--- config.mk ---
export PLATFORM = ihp-sg13g2
export DESIGN_NAME = param_updown_counter
export DESIGN_NICKNAME = d
export VERILOG_FILES = /design/src/rtl/param_updown_counter.sv
export SDC_FILE = /design/constraint.sdc
export NUM_CORES = 1
export LEC_CHECK = 0
export ABC_AREA = 1
export BUFFER_PORTS_ARGS = -buffer_cell sg13g2_buf_4
export CORE_AREA = 20 20 83 86
export CTS_CLUSTER_DIAMETER = 60
export CTS_CLUSTER_SIZE = 8
export DETAILED_ROUTE_END_ITERATION = 7
export DIE_AREA = 0 0 103 106
export GPL_TIMING_DRIVEN = 0
export MAX_ROUTING_LAYER = Metal4
export PLACE_DENSITY = 0.33
export REMOVE_ABC_BUFFERS = 1
export SKIP_LAST_GASP = 1
export SLEW_MARGIN = 10
export SYNTH_ARGS = -nofsm -noshare
export SYNTH_HDL_FRONTEND = slang
export SYNTH_SLANG_ARGS = --single-unit
export TNS_END_PERCENT = 20
--- constraint.sdc ---
create_clock -name CP -period 1.6 [get_ports CP]
set_input_delay 0 -clock CP [delete_from_list [all_inputs] [get_ports CP]]
set_output_delay 0 -clock CP [all_outputs]
set_load 0.01 [all_outputs]
--- src/rtl/param_updown_counter.sv ---
// param_updown_counter
//  General-purpose up/down counter primitive for the game datapath:
//  programmable modulus, parallel load, synchronous and asynchronous
//  clear, dual count enables (CTP local, CTT cascade) and a ripple carry
//  out so that several instances chain into wider or mixed-radix counters.
//  Q, TC_PULSE and OVF are registered; RCO is combinational so that a
//  cascade settles within one clock period.
module param_updown_counter #(
  parameter int WIDTH   = 4,
  parameter int MODULUS = 16,
  parameter bit WRAP    = 1'b1
) (
  input  logic             CP,
  input  logic             CRbar,
  input  logic             SCLRbar,
  input  logic             LDbar,
  input  logic             CTP,
  input  logic             CTT,
  input  logic             UD,
  input  logic [WIDTH-1:0] D,
  output logic [WIDTH-1:0] Q,
  output logic             RCO,
  output logic             TC_PULSE,
  output logic             OVF
);

  // Largest legal count, all-zero value and unit step, sized to the counter.
  localparam logic [WIDTH-1:0] MAX_Q  = WIDTH'(MODULUS - 1);
  localparam logic [WIDTH-1:0] ZERO_Q = {WIDTH{1'b0}};
  localparam logic [WIDTH-1:0] ONE_Q  = WIDTH'(32'd1);
  // Modulus carried one bit wider so MODULUS == 2**WIDTH stays representable.
  localparam logic [WIDTH:0]   MOD_EXT = (WIDTH + 1)'(MODULUS);

  logic [WIDTH-1:0] q_r;
  logic             tc_r;
  logic             ovf_r;

  logic [WIDTH-1:0] term_s;
  logic             oob_s;
  logic             at_term_s;
  logic             en_s;
  logic [WIDTH-1:0] load_val_s;
  logic [WIDTH-1:0] q_nxt_s;
  logic             tc_nxt_s;
  logic             ovf_nxt_s;

  // Terminal value for the current direction, range checks and clamped load data.
  always_comb begin
    term_s    = UD ? MAX_Q : ZERO_Q;
    // An out-of-range Q can only come from X-propagation; treat it as terminal
    // so an enabled edge pulls it back into range instead of stepping past it.
    oob_s     = ({1'b0, q_r} >= MOD_EXT);
    at_term_s = (q_r == term_s) || oob_s;
    en_s      = CTP & CTT;
    if ({1'b0, D} >= MOD_EXT) begin
      load_val_s = MAX_Q;
    end else begin
      load_val_s = D;
    end
  end

  // Prioritised next-state: sync clear, load, count, terminal handling, hold.
  always_comb begin
    q_nxt_s   = q_r;
    tc_nxt_s  = 1'b0;
    ovf_nxt_s = ovf_r;
    if (!SCLRbar) begin
      q_nxt_s   = ZERO_Q;
      ovf_nxt_s = 1'b0;
    end else if (!LDbar) begin
      q_nxt_s = load_val_s;
    end else if (en_s) begin
      if (at_term_s) begin
        tc_nxt_s  = 1'b1;
        ovf_nxt_s = 1'b1;
        if (WRAP) begin
          q_nxt_s = UD ? ZERO_Q : MAX_Q;
        end else begin
          q_nxt_s = q_r;
        end
      end else if (UD) begin
        // Not terminal, so q_r < MAX_Q and the step cannot leave the range.
        q_nxt_s = q_r + ONE_Q;
      end else begin
        q_nxt_s = q_r - ONE_Q;
      end
    end else begin
      q_nxt_s = q_r;
    end
  end

  // State registers with asynchronous active-low clear.
  always_ff @(posedge CP or negedge CRbar) begin
    if (!CRbar) begin
      q_r   <= ZERO_Q;
      tc_r  <= 1'b0;
      ovf_r <= 1'b0;
    end else begin
      q_r   <= q_nxt_s;
      tc_r  <= tc_nxt_s;
      ovf_r <= ovf_nxt_s;
    end
  end

  // Ripple carry ignores CTP and tracks UD combinationally for cascading.
  assign RCO      = CTT & (q_r == term_s);
  assign Q        = q_r;
  assign TC_PULSE = tc_r;
  assign OVF      = ovf_r;

endmodule

# ---- Word-level counts from Yosys, hierarchy flattened
# Index checks and enable logic that the tools add are counted.
dict set report word_totals {
  out_inout_bits 7
  elab_cells 28
  regBits 6
}
dict set report classes {
  reduce_logical 1
  addsub 2
  bitwise 2
  eq_ne 5
  muxes 15
}
# operator count
set ops {}
lappend ops {{two-way mux 4 bit} 7}
lappend ops {{two-way mux 1 bit} 8}
lappend ops {{inequality test 2 x 1 -> 1 bit (second input constant)} 3}
lappend ops {{adder 4 x 1 -> 4 bit (second input constant)} 1}
lappend ops {{== test 4 bit} 1}
lappend ops {{subtractor 4 x 1 -> 4 bit (second input constant)} 1}
lappend ops {{inequality test 3 x 2 -> 1 bit (second input constant)} 1}
lappend ops {{AND reduction 3 bit} 1}
lappend ops {{bitwise AND 1 bit} 2}

# ---- Depth between registers and ports, before layout
# Gate-level depths: netlist (run 1).
dict set report depth {
  depth_word 6
  ltp_mapped 8
  mapped_depth_nobuf 8
}

# ---- Least setup slack after synthesis (run 1)
# OpenSTA, ideal clock, no wires.
dict set report synth_timing {
  path_type {register to register}
  start {register q_r[2] (netlist: Q[2])}
  end {register ovf_r (netlist: OVF)}
  t_arrival_ns 0.642
  setup_time_ns 0.117
  path_stages_with_launch 8
  slack_ns 0.841
  synth_period_minus_slack_ns 0.759
  required_time_ns 1.483
  path_buffers 0
  cell_sequence {dfrbpq_1 > nor2_2 > inv_2 > nand2_2 > a21oi_2 > nand4_1 > inv_2 > a21o_1}
}
dict set report synth_between {
  elab_chain_cells 3
}
# element line
set synth_lines {}
lappend synth_lines {{start, declared} 34} ;# logic [WIDTH-1:0] q_r;
lappend synth_lines {{start signal, assigned} 99} ;# q_r <= q_nxt_s;
lappend synth_lines {{== test 4 bit} 53} ;# at_term_s = (q_r == term_s) || oob_s;
lappend synth_lines {{inequality test 2 x 1 -> 1 bit (no source line)} n/a}
lappend synth_lines {{AND reduction 3 bit (no source line)} n/a}
lappend synth_lines {{end signal, assigned} 101} ;# ovf_r <= ovf_nxt_s;
lappend synth_lines {{end, declared} 36} ;# logic ovf_r;
# No other way between the ends.
# A chain may end at the register's enable or synchronous reset.

# ---- Worst setup path after layout (run 1)
# Same ends and word-level chain as after synthesis.

==> qor.log, run 1 <==
qor: clocking.cts_buffers 3
qor: outcome.outcome completed
qor: critical_path.reg2reg_depth 7
qor: critical_path.timing.critical_path.from_type flip-flop
qor: detailed_routing.wl_metal4 0 um
qor: pwr.vdd_drop_max 0.001851 V
qor: timing.drv_fanout 0
qor: final_layout.final-seq-area 293.9 um^2
qor: timing.tightestPinTransition 0.2650 ns
qor: timing.finalClockSkew 0.006925 ns
qor: global_routing.grt_usage 3.560%
qor: final_layout.post_route_cells_drive_above_1_share 38.67%
qor: final_layout.n_fill_cell 270
qor: critical_path.cp_max_fo 4
qor: timing.min_period_over_period 53.21%
qor: placement.global_placer_s_final_weighted_congestion 0.6192
qor: final_layout.layout.nets 88
qor: pwr.powerDensity 385.3 nW/um^2
qor: die.floorplan.core_area 3774 um^2
qor: pwr.lkg_pwr 178.1 nW
qor: clocking.cts.sinks 6
qor: die.die_height 106 um
qor: die.initial_utilization 19.37%
qor: detailed_routing.route.vias.total 393
qor: die.taps 0
qor: critical_path.r2r-end OVF
qor: die.num_rows 16
qor: synth.postSynthAreaPerCell 13.29 um^2
qor: global_routing.number_of_antenna_violations_at_the_first_check_in_global_routing 0
qor: synth.netlist-cell-type-count 19
qor: min_path.min_path_type input pin to flip-flop
qor: clocking.clock_path_buffers 2
qor: run.timing.max_cap.violations 0
qor: critical_path.regToRegSetupSlack 0.75 ns
qor: min_path.hold-path-endpoint Q[0]
qor: die.die_w 103 um
qor: timing.min_period 0.8514 ns
qor: placement.placement.setup.worst_slack 0.7587 ns
qor: detailed_routing.wl 1.754 mm
qor: clocking.insertion_delay 0.15 ns
qor: critical_path.critPathRequiredTime 1.63 ns
qor: placement.dpl.hpwl 1.454 mm
qor: synth.synth.ff_latch_count 6
qor: final_layout.areaGrowthSynthToFinish 37.47%
qor: critical_path.rr_startpoint Q[2]
qor: synth.synth.cell_area 731.2 um^2
qor: timing.setup_total_negative_slack 0 ns
qor: timing.grt_setup_unrepaired no
qor: die.die-area 10920 um^2
qor: clocking.setup_bufs_post_cts 0
qor: timing.slew_headroom 89.43%
qor: detailed_routing.drt_pre_antenna_iters 2
qor: die.ioPinCount 18
qor: timing.finalSetupViolCount 0
qor: global_routing.via_count_of_the_first_global_routing_pass 451
qor: clocking.cts_resized 0
qor: timing.worst_slack 0.7486 ns
qor: synth.synth-warning-count 1
qor: final_layout.antenna_cells_inserted 0
qor: global_routing.wire_length_of_the_first_global_routing_pass 2.800 mm
qor: critical_path.critical_path_class flip-flop to flip-flop
qor: clocking.cts_hold_buffers 0
qor: detailed_routing.ant_nets 0
qor: detailed_routing.drt_drc_violations_left 0
qor: global_routing.grt_max_degree 8
qor: synth.share_of_synthesized_area_occupied_by_flip_flops_and_latches 40.20%
qor: global_routing.globalRoute.totalOverflow 0
qor: detailed_routing.first_iter_violations 20
qor: detailed_routing.detail_route.wirelength.metal2 838 um
qor: detailed_routing.wl_per_cell 23.39 um
qor: placement.place.port_buffers 17
qor: detailed_routing.metal3_wl_post_dr 915 um
qor: clocking.tritoncts done
qor: min_path.hold_path_depth 3
qor: detailed_routing.via_per_inst 5.240
qor: clocking.cts_clk_pin_slew_worst_paths 0.04 ns
qor: synth.netlist_instances 55
qor: min_path.worstHoldStart D[0]
qor: timing.hold_violations 0
qor: final_layout.multi_input_area 368.3 um^2
qor: critical_path.cp_data_arrival_time 0.88 ns
qor: critical_path.worstSetupEndpointType flip-flop
qor: timing.achievable_frequency 1.175 GHz
qor: clocking.h-tree-depth 1
qor: clocking.clock-root-buffer sg13g2_buf_2
qor: timing.finalMaxSlewViolations 0
[synthesized netlist by cell type, drive strengths merged]
library cell,number,area [um^2]
xor2,1,14.52
nor2,6,50.80
dfrbpq,6,293.9
inv,11,68.95
o21ai,3,27.22
nand4,1,10.89
a21oi,9,92.53
a21o,1,12.70
nor3,1,9.072
xnor2,1,14.52
a22oi,3,32.55
nand2,9,72.58
nand3,2,18.14
and3,1,12.70
[cell type report]
cell class | instances | share of cell area, %
clock buffers | 3 | 2.708
repair buffers | 17 | 24.55
inverters | 11 | 6.859
flip-flops and latches | 6 | 29.24
multi-input cells | 38 | 36.64
[logic make-up after synthesis]
kind of cell	after synthesis	share of synthesized area, %
AOI/OAI and AO/OA	16	22.57
DFF	6	40.20
and+or+nand+nor	20	23.83
xor gates and xnor gates	2	3.971
buffers and inverters	11	9.431
[registers in the layout (all words and copies together) (netlist names)]
name,count
Q,4
OVF,1
TC_PULSE,1
[worst max path at each step]
stage | start | to | cells after the start
5_1_grt | Q[2] | OVF | 7
3_3_place_gp | Q[2] | OVF | 7
2_1_floorplan | Q[2] | OVF | 7
6_report | Q[2] | OVF | 7
3_5_place_dp | Q[2] | OVF | 7
4_1_cts | Q[2] | RCO | 6
[power breakdown]
group | internal (W) | switching, W
registers | 0.000217 | 0.0000100
logic | 0.0000437 | 0.0000443
clock network | 0.0000368 | 0.0000350
total | 0.000298 | 0.0000893
[placed cells by master, fill, tap and decap left out]
master           Yosys  routed
sg13g2_xnor2_1       1       1
sg13g2_a21oi_1       7       7
sg13g2_nand2_2       2       2
sg13g2_nor3_1        1       1
sg13g2_inv_4         1       1
sg13g2_dfrbpq_1      6       6
sg13g2_a22oi_1       3       3
sg13g2_buf_2         0       3
sg13g2_a21o_1        1       1
sg13g2_inv_2         2       2
sg13g2_o21ai_1       3       3
sg13g2_nor2_1        4       4
sg13g2_nand4_1       1       1
sg13g2_nand2_1       7       7
sg13g2_and3_1        1       1
sg13g2_nand3_1       2       2
sg13g2_buf_4         0      17
sg13g2_inv_1         8       8
sg13g2_xor2_1        1       1
sg13g2_nor2_2        2       2
sg13g2_a21oi_2       2       2
[critical path, cell delays in order (launching register included)]
cell and delay [ns]:
sg13g2_dfrbpq_1 0.24, sg13g2_nor2_2 0.06, sg13g2_inv_2 0.04, sg13g2_nand2_2 0.06, sg13g2_a21oi_2 0.08, sg13g2_nand4_1 0.14
sg13g2_inv_2 0.05, sg13g2_a21o_1 0.06
[per-stage QoR]
stage | hold WS (ns) | utilization [%] | cells | instance area, um^2 | power [W]
finish | 0.03121 | 26.63 | 75 | 1005 | 0.0003873
global route | 0.03786 | 26.63 | 75 | 1005 | 0.0004092
CTS | 0.03096 | 26.63 | 75 | 1005 | 0.0003923
detailed placement | 0.1814 | 25.91 | 72 | 978.0 | 0.0003195
global placement | 0.1857 | 25.91 | 72 | 978.0 | 0.0003201
floorplan | 0.07993 | - | 55 | 731.2 | 0.0002739
[metal layers]
layer,part of all wire [%],track usage (%)
Metal4,0,0
Metal3,52,4.575
Metal5,0,-
Metal2,48,5.701
Note: power is estimated with default switching activity, not from simulation.
==> run 2: changes to the inputs <==
==> constraint.sdc (replaced) <==
create_clock -name CP -period 0.8 [get_ports CP]
set_input_delay 0 -clock CP [delete_from_list [all_inputs] [get_ports CP]]
set_output_delay 0 -clock CP [all_outputs]
set_load 0.01 [all_outputs]
==> run 2 against run 1 <==
  * Sequential share of layout area shrank 1.2 points
  * Critical path depth shrank 2
  * Non-clock buffer count grew 7
  * Clock-buffer cell count is the same
  * Wire length grew 4.7%
  * Sequential power grew 100%
  * Final area grew 6.9%
  * Total power grew 110%
  * Core utilization grew 1.8 points
  * Cell count grew 9.3%
  * Largest power group unchanged
==> qor.log, run 2 (same netlist as run 1, synthesis figures left out) <==
qor: placement.dpl.hpwl 1.454 mm
qor: die.floorplan.core_area 3774 um^2
qor: detailed_routing.detail_route.wirelength.metal2 901 um
qor: timing.slew_headroom 89.32%
qor: timing.finalSetupViolCount 0
qor: pwr.vdd_drop_max 0.008109 V
qor: clocking.clock-root-buffer sg13g2_buf_2
qor: die.initial_utilization 19.37%
qor: placement.place.port_buffers 17
qor: clocking.cts.sinks 6
qor: critical_path.cp_data_arrival_time 0.81 ns
qor: global_routing.grt_usage 3.628%
qor: clocking.tritoncts done
qor: timing.tightestPinTransition 0.2677 ns
qor: detailed_routing.drt_drc_violations_left 0
qor: final_layout.max_ffs_per_register 4
qor: die.ioPinCount 18
qor: outcome.outcome completed
qor: run.timing.max_cap.violations 0
qor: detailed_routing.via_per_inst 5.012
qor: die.num_rows 16
qor: die.die_w 103 um
qor: clocking.cts_buffers 3
qor: global_routing.wire_length_of_the_first_global_routing_pass 2.858 mm
qor: detailed_routing.wl_metal4 0 um
qor: detailed_routing.metal3_wl_post_dr 936 um
qor: pwr.powerDensity 750.0 nW/um^2
qor: final_layout.areaGrowthSynthToFinish 46.90%
qor: global_routing.number_of_antenna_violations_at_the_first_check_in_global_routing 0
qor: final_layout.post_route_cells_drive_above_1_share 43.90%
qor: timing.worst_slack 0.01573 ns
qor: timing.hold_violations 0
qor: pwr.lkg_pwr 173.9 nW
qor: detailed_routing.route.vias.total 411
qor: timing.finalClockSkew 0.007821 ns
qor: timing.min_period 0.7843 ns
qor: detailed_routing.wl 1.837 mm
qor: global_routing.globalRoute.totalOverflow 0
qor: final_layout.most_frequent_cells_in_the_layout sg13g2_buf_4 (17), sg13g2_inv_1 (8), sg13g2_a21oi_1 (6), sg13g2_nand2_1 (6), sg13g2_buf_1 (6)
qor: placement.global_placer_s_final_weighted_congestion 0.6192
qor: timing.min_period_over_period 98.03%
qor: global_routing.via_count_of_the_first_global_routing_pass 462
qor: critical_path.critical_path_class flip-flop to flip-flop
qor: detailed_routing.first_iter_violations 22
qor: min_path.worstHoldStart D[0]
qor: critical_path.r2r-end OVF
qor: final_layout.antenna_cells_inserted 0
qor: clocking.clock_path_buffers 2
qor: die.die-area 10920 um^2
qor: min_path.hold_path_depth 3
qor: critical_path.timing.critical_path.from_type flip-flop
qor: detailed_routing.ant_nets 0
qor: detailed_routing.drt_pre_antenna_iters 2
qor: clocking.cts_hold_buffers 0
qor: clocking.cts_clk_pin_slew_worst_paths 0.04 ns
qor: global_routing.grt_max_degree 8
qor: critical_path.reg2reg_depth 5
qor: clocking.insertion_delay 0.15 ns
qor: critical_path.regToRegSetupSlack 0.02 ns
qor: critical_path.critPathRequiredTime 0.83 ns
qor: critical_path.cp_max_fo 3
qor: timing.worst_hold_slack 0.03172 ns
qor: clocking.h-tree-depth 1
qor: pwr.totalPowerFinal 0.0008056 W
qor: min_path.hold-path-endpoint Q[0]
qor: die.die_height 106 um
qor: critical_path.rr_startpoint Q[1]
qor: placement.placement.setup.worst_slack -0.04129 ns
qor: timing.drv_fanout 0
qor: detailed_routing.wl_per_cell 22.40 um
qor: min_path.min_path_type input pin to flip-flop
qor: final_layout.final_common_cell sg13g2_buf_4
qor: critical_path.worstPathCellList xor2_1 -> nor2_2 -> nand4_1 -> inv_2 -> a21o_1
qor: final_layout.fin_util 28.46%
qor: die.taps 0
qor: final_layout.layout.nets 95
qor: timing.finalMaxSlewViolations 0
qor: critical_path.cpPeakStageDelay 0.20 ns
qor: critical_path.slowest_stage sg13g2_dfrbpq_2
qor: timing.achievable_frequency 1.275 GHz
qor: critical_path.worstSetupEndpointType flip-flop
qor: timing.grt_setup_unrepaired yes
-- run 2: how the worst max path moves through the flow --
stage                     startpoint  end  cells after the start
final                           Q[1]  OVF                      5
after global routing            Q[2]  OVF                      7
after CTS                       Q[2]  OVF                      7
after detailed placement        Q[2]  OVF                      7
after global placement          Q[2]  OVF                      7
after floorplan                 Q[2]  OVF                      7
-- run 2: layer usage --
layer | up-vias | part of all wire (%) | GRT usage [%]
Metal4 | 0 | 0 | 0
Metal5 | - | 0 | -
Metal2 | 171 | 49 | 5.793
Metal3 | 0 | 51 | 4.674
Metal1 | 240 | - | -
-- run 2: final cells by class --
class | count | area, um^2
fill | 270 | 2700
inverter | 11 | 68.95
clock buffer | 3 | 27.22
sequential | 6 | 301.2
multi-input combinational | 38 | 377.4
timing repair buffer | 24 | 299.4
-- run 2: power by group --
group	internal, W	switching [W]	total [W]
clock	0.0000736	0.0000691	0.000143
sequential	0.000441	0.0000157	0.000457
combinational	0.000104	0.000102	0.000206
-- run 2: through the flow --
step	cells	area (um^2)	TNS, ns
after detailed placement	72	978.0	-0.06128
final	82	1074	0
after floorplan	55	731.2	0
after CTS	79	1043	-0.003557
after global routing	82	1074	-0.2406
after global placement	72	978.0	-0.07789
-- run 2: critical path, delay by kind of cell, from the launching register on --
kind / cells / cell delay, ns
DFF: 1 / 0.20
AOI/OAI and AO/OA: 1 / 0.06
buffers and inverters: 1 / 0.05
xor gates and xnor gates: 1 / 0.12
and+or+nand+nor: 2 / 0.23
-- run 2: timing repair --
action,CTS,global route
endpoints found under the setup margin,4,6
gates resized for setup,4,3
setup buffers,4,3
endpoints found under the hold margin,0,0
pin swaps,3,2
==> run 3: changes to the inputs <==
--- a/config.mk
+++ b/config.mk
@@ -14,7 +14,6 @@
 export DIE_AREA = 0 0 103 106
 export GPL_TIMING_DRIVEN = 0
 export MAX_ROUTING_LAYER = Metal4
-export PLACE_DENSITY = 0.33
 export REMOVE_ABC_BUFFERS = 1
 export SKIP_LAST_GASP = 1
 export SLEW_MARGIN = 10
==> run 3 against run 2 <==
  * Global-route usage down 0.30 points
  * Register-to-register slack about the same
  * Setup slack worse by 0.0082 ns
  * Critical path type is now flip-flop to output pin
==> qor.log, run 3 (same netlist as run 1, synthesis figures left out) <==
qor: outcome.outcome completed
qor: clocking.h-tree-depth 1
qor: die.floorplan.core_area 3774 um^2
qor: detailed_routing.via_per_inst 5.263
qor: pwr.totalPowerFinal 0.0008063 W
qor: final_layout.layout.nets 93
qor: timing.finalSetupViolCount 0
qor: timing.min_period_over_period 99.06%
qor: detailed_routing.ant_nets 0
qor: pwr.lkg_pwr 174.8 nW
qor: final_layout.final-seq-area 301.2 um^2
qor: die.die_w 103 um
qor: clocking.tritoncts done
qor: final_layout.max_ffs_per_register 4
qor: global_routing.grt_max_degree 8
qor: clocking.cts.sinks 6
qor: die.die_height 106 um
qor: min_path.min_path_type input pin to flip-flop
qor: pwr.internal-power 0.0006130 W
qor: detailed_routing.drt_pre_antenna_iters 2
qor: final_layout.post_route_cells_drive_above_1_share 45.00%
qor: final_layout.final_common_cell sg13g2_buf_4
qor: final_layout.areaGrowthSynthToFinish 44.67%
qor: pwr.power_switching_share 23.95%
qor: final_layout.antenna_cells_inserted 0
qor: placement.numPlacedInstances 72
qor: detailed_routing.wl_per_cell 22.18 um
qor: global_routing.number_of_antenna_violations_at_the_first_check_in_global_routing 0
qor: global_routing.via_count_of_the_first_global_routing_pass 435
qor: detailed_routing.wl_metal4 42 um
qor: final_layout.most_frequent_cells_in_the_layout sg13g2_buf_4 (17), sg13g2_a21oi_1 (7), sg13g2_inv_1 (7)
qor: die.initial_utilization 19.37%
qor: timing.hold_violations 0
qor: detailed_routing.metal3_wl_post_dr 983 um
qor: die.num_rows 16
qor: detailed_routing.first_iter_violations 28
qor: pwr.clkPwrFrac 18.6%
qor: detailed_routing.wl 1.774 mm
qor: placement.place.port_buffers 17
qor: pwr.net-switching-power 0.0001931 W
qor: clocking.cts_buffers 3
qor: placement.dpl.hpwl 1.409 mm
qor: placement.global_placer_s_final_weighted_congestion 0.6294
qor: timing.finalMaxSlewViolations 0
qor: timing.slew_headroom 90.06%
qor: global_routing.grt_usage 3.330%
qor: timing.achievable_frequency 1.262 GHz
qor: clocking.cts_clk_pin_slew_worst_paths 0.05 ns
qor: run.timing.max_cap.violations 0
qor: detailed_routing.detail_route.wirelength.metal2 748 um
qor: timing.grt_setup_unrepaired yes
qor: timing.tightestPinTransition 0.2492 ns
qor: critical_path.worstSetupEndpointType output pin
qor: detailed_routing.maxUsedRoutingLayer Metal4
qor: final_layout.n_fill_cell 267
qor: timing.drv_fanout 0
qor: global_routing.globalRoute.totalOverflow 0
qor: detailed_routing.route.vias.total 421
qor: critical_path.critPathRequiredTime 0.80 ns
qor: timing.finalClockSkew 0.006385 ns
qor: final_layout.postLayoutCellArea 1058 um^2
qor: final_layout.final_cell_count_no_fill 80
qor: pwr.comb_power_share 24.7%
qor: timing.worst_hold_slack 0.02062 ns
qor: clocking.clock-root-buffer sg13g2_buf_2
qor: final_layout.multi_input_area 375.6 um^2
qor: placement.placed_cell_area 978.0 um^2
qor: timing.min_period 0.7925 ns
qor: die.taps 0
qor: clocking.clock_path_buffers 2
qor: critical_path.cp_data_arrival_time 0.79 ns
qor: global_routing.wire_length_of_the_first_global_routing_pass 2.664 mm
qor: die.die-area 10920 um^2
qor: clocking.insertion_delay 0.15 ns
qor: pwr.vdd_drop_max 0.005532 V
qor: placement.placement.setup.worst_slack -0.009973 ns
qor: pwr.power.share.sequential 56.7%
qor: timing.worst_slack 0.007517 ns
qor: critical_path.timing.critical_path.from_type flip-flop
qor: die.ioPinCount 18
qor: clocking.cts_hold_buffers 0
qor: detailed_routing.drt_drc_violations_left 0
qor: critical_path.cp_max_fo 3
qor: critical_path.critical_path_class flip-flop to output pin
qor: pwr.powerDensity 762.3 nW/um^2
## run 3: cell count changes in the layout (fill, tap and decap cells not counted), sizes merged
cell	change
buf	-2
## run 3: critical path: stages (launching register included)
cell and delay, ns:
sg13g2_dfrbpq_2 0.21, sg13g2_nor2_2 0.04, sg13g2_inv_2 0.04, sg13g2_nand2_2 0.06
sg13g2_a21oi_2 0.08, sg13g2_and3_1 0.12, sg13g2_buf_4 0.09
## run 3: cell type report
class                           count  area share [%]
Multi-Input combinational cell     38           35.51
Sequential cell                     6           28.47
Timing Repair Buffer               22           26.76
Inverter                           11           6.690
Clock buffer                        3           2.573
## run 3: final timing paths
kind | to | slack (ns) | startpoint | cells after the start
worst max-delay path | RCO | 0.008 | Q[2] | 6
worst min-delay path | Q[0] | 0.02 | D[0] | 3
worst max register to register | Q[2] | 0.03 | Q[2] | 7
worst min register to register | OVF | 0.33 | OVF | 1
max in group asynchronous | Q[1] | 0.72 | CRbar | 1
min in group asynchronous | Q[0] | 0.05 | CRbar | 1
## run 3: power groups by stage
stage	logic [W]	clock network (W)	registers, W
global placement	0.000174	0	0.000458
CTS	0.000182	0.000156	0.000458
global route	0.000219	0.000172	0.000459
detailed placement	0.000177	0	0.000459
finish	0.000199	0.000150	0.000457
floorplan	0.0000884	0	0.000459
## run 3: stage by stage
step                util [%]  setup TNS (ns)
CTS                    26.97       -0.004292
global placement       25.91       -0.001495
detailed placement     25.91        -0.01427
global route           28.03         -0.1359
floorplan                  -               0
finish                 28.03               0
## run 3: routing by layer
| layer | up-vias | GRT usage, % |
|---|---|---|
| Metal3 | 9 | 4.674 |
| Metal2 | 171 | 4.782 |
| Metal5 | - | - |
| Metal1 | 241 | - |
| Metal4 | 0 | 0 |
## run 3: timing repair
action,CTS,global route
setup buffers,1,4
endpoints found under the setup margin,3,4
pin swaps,0,2
resized for setup,3,4
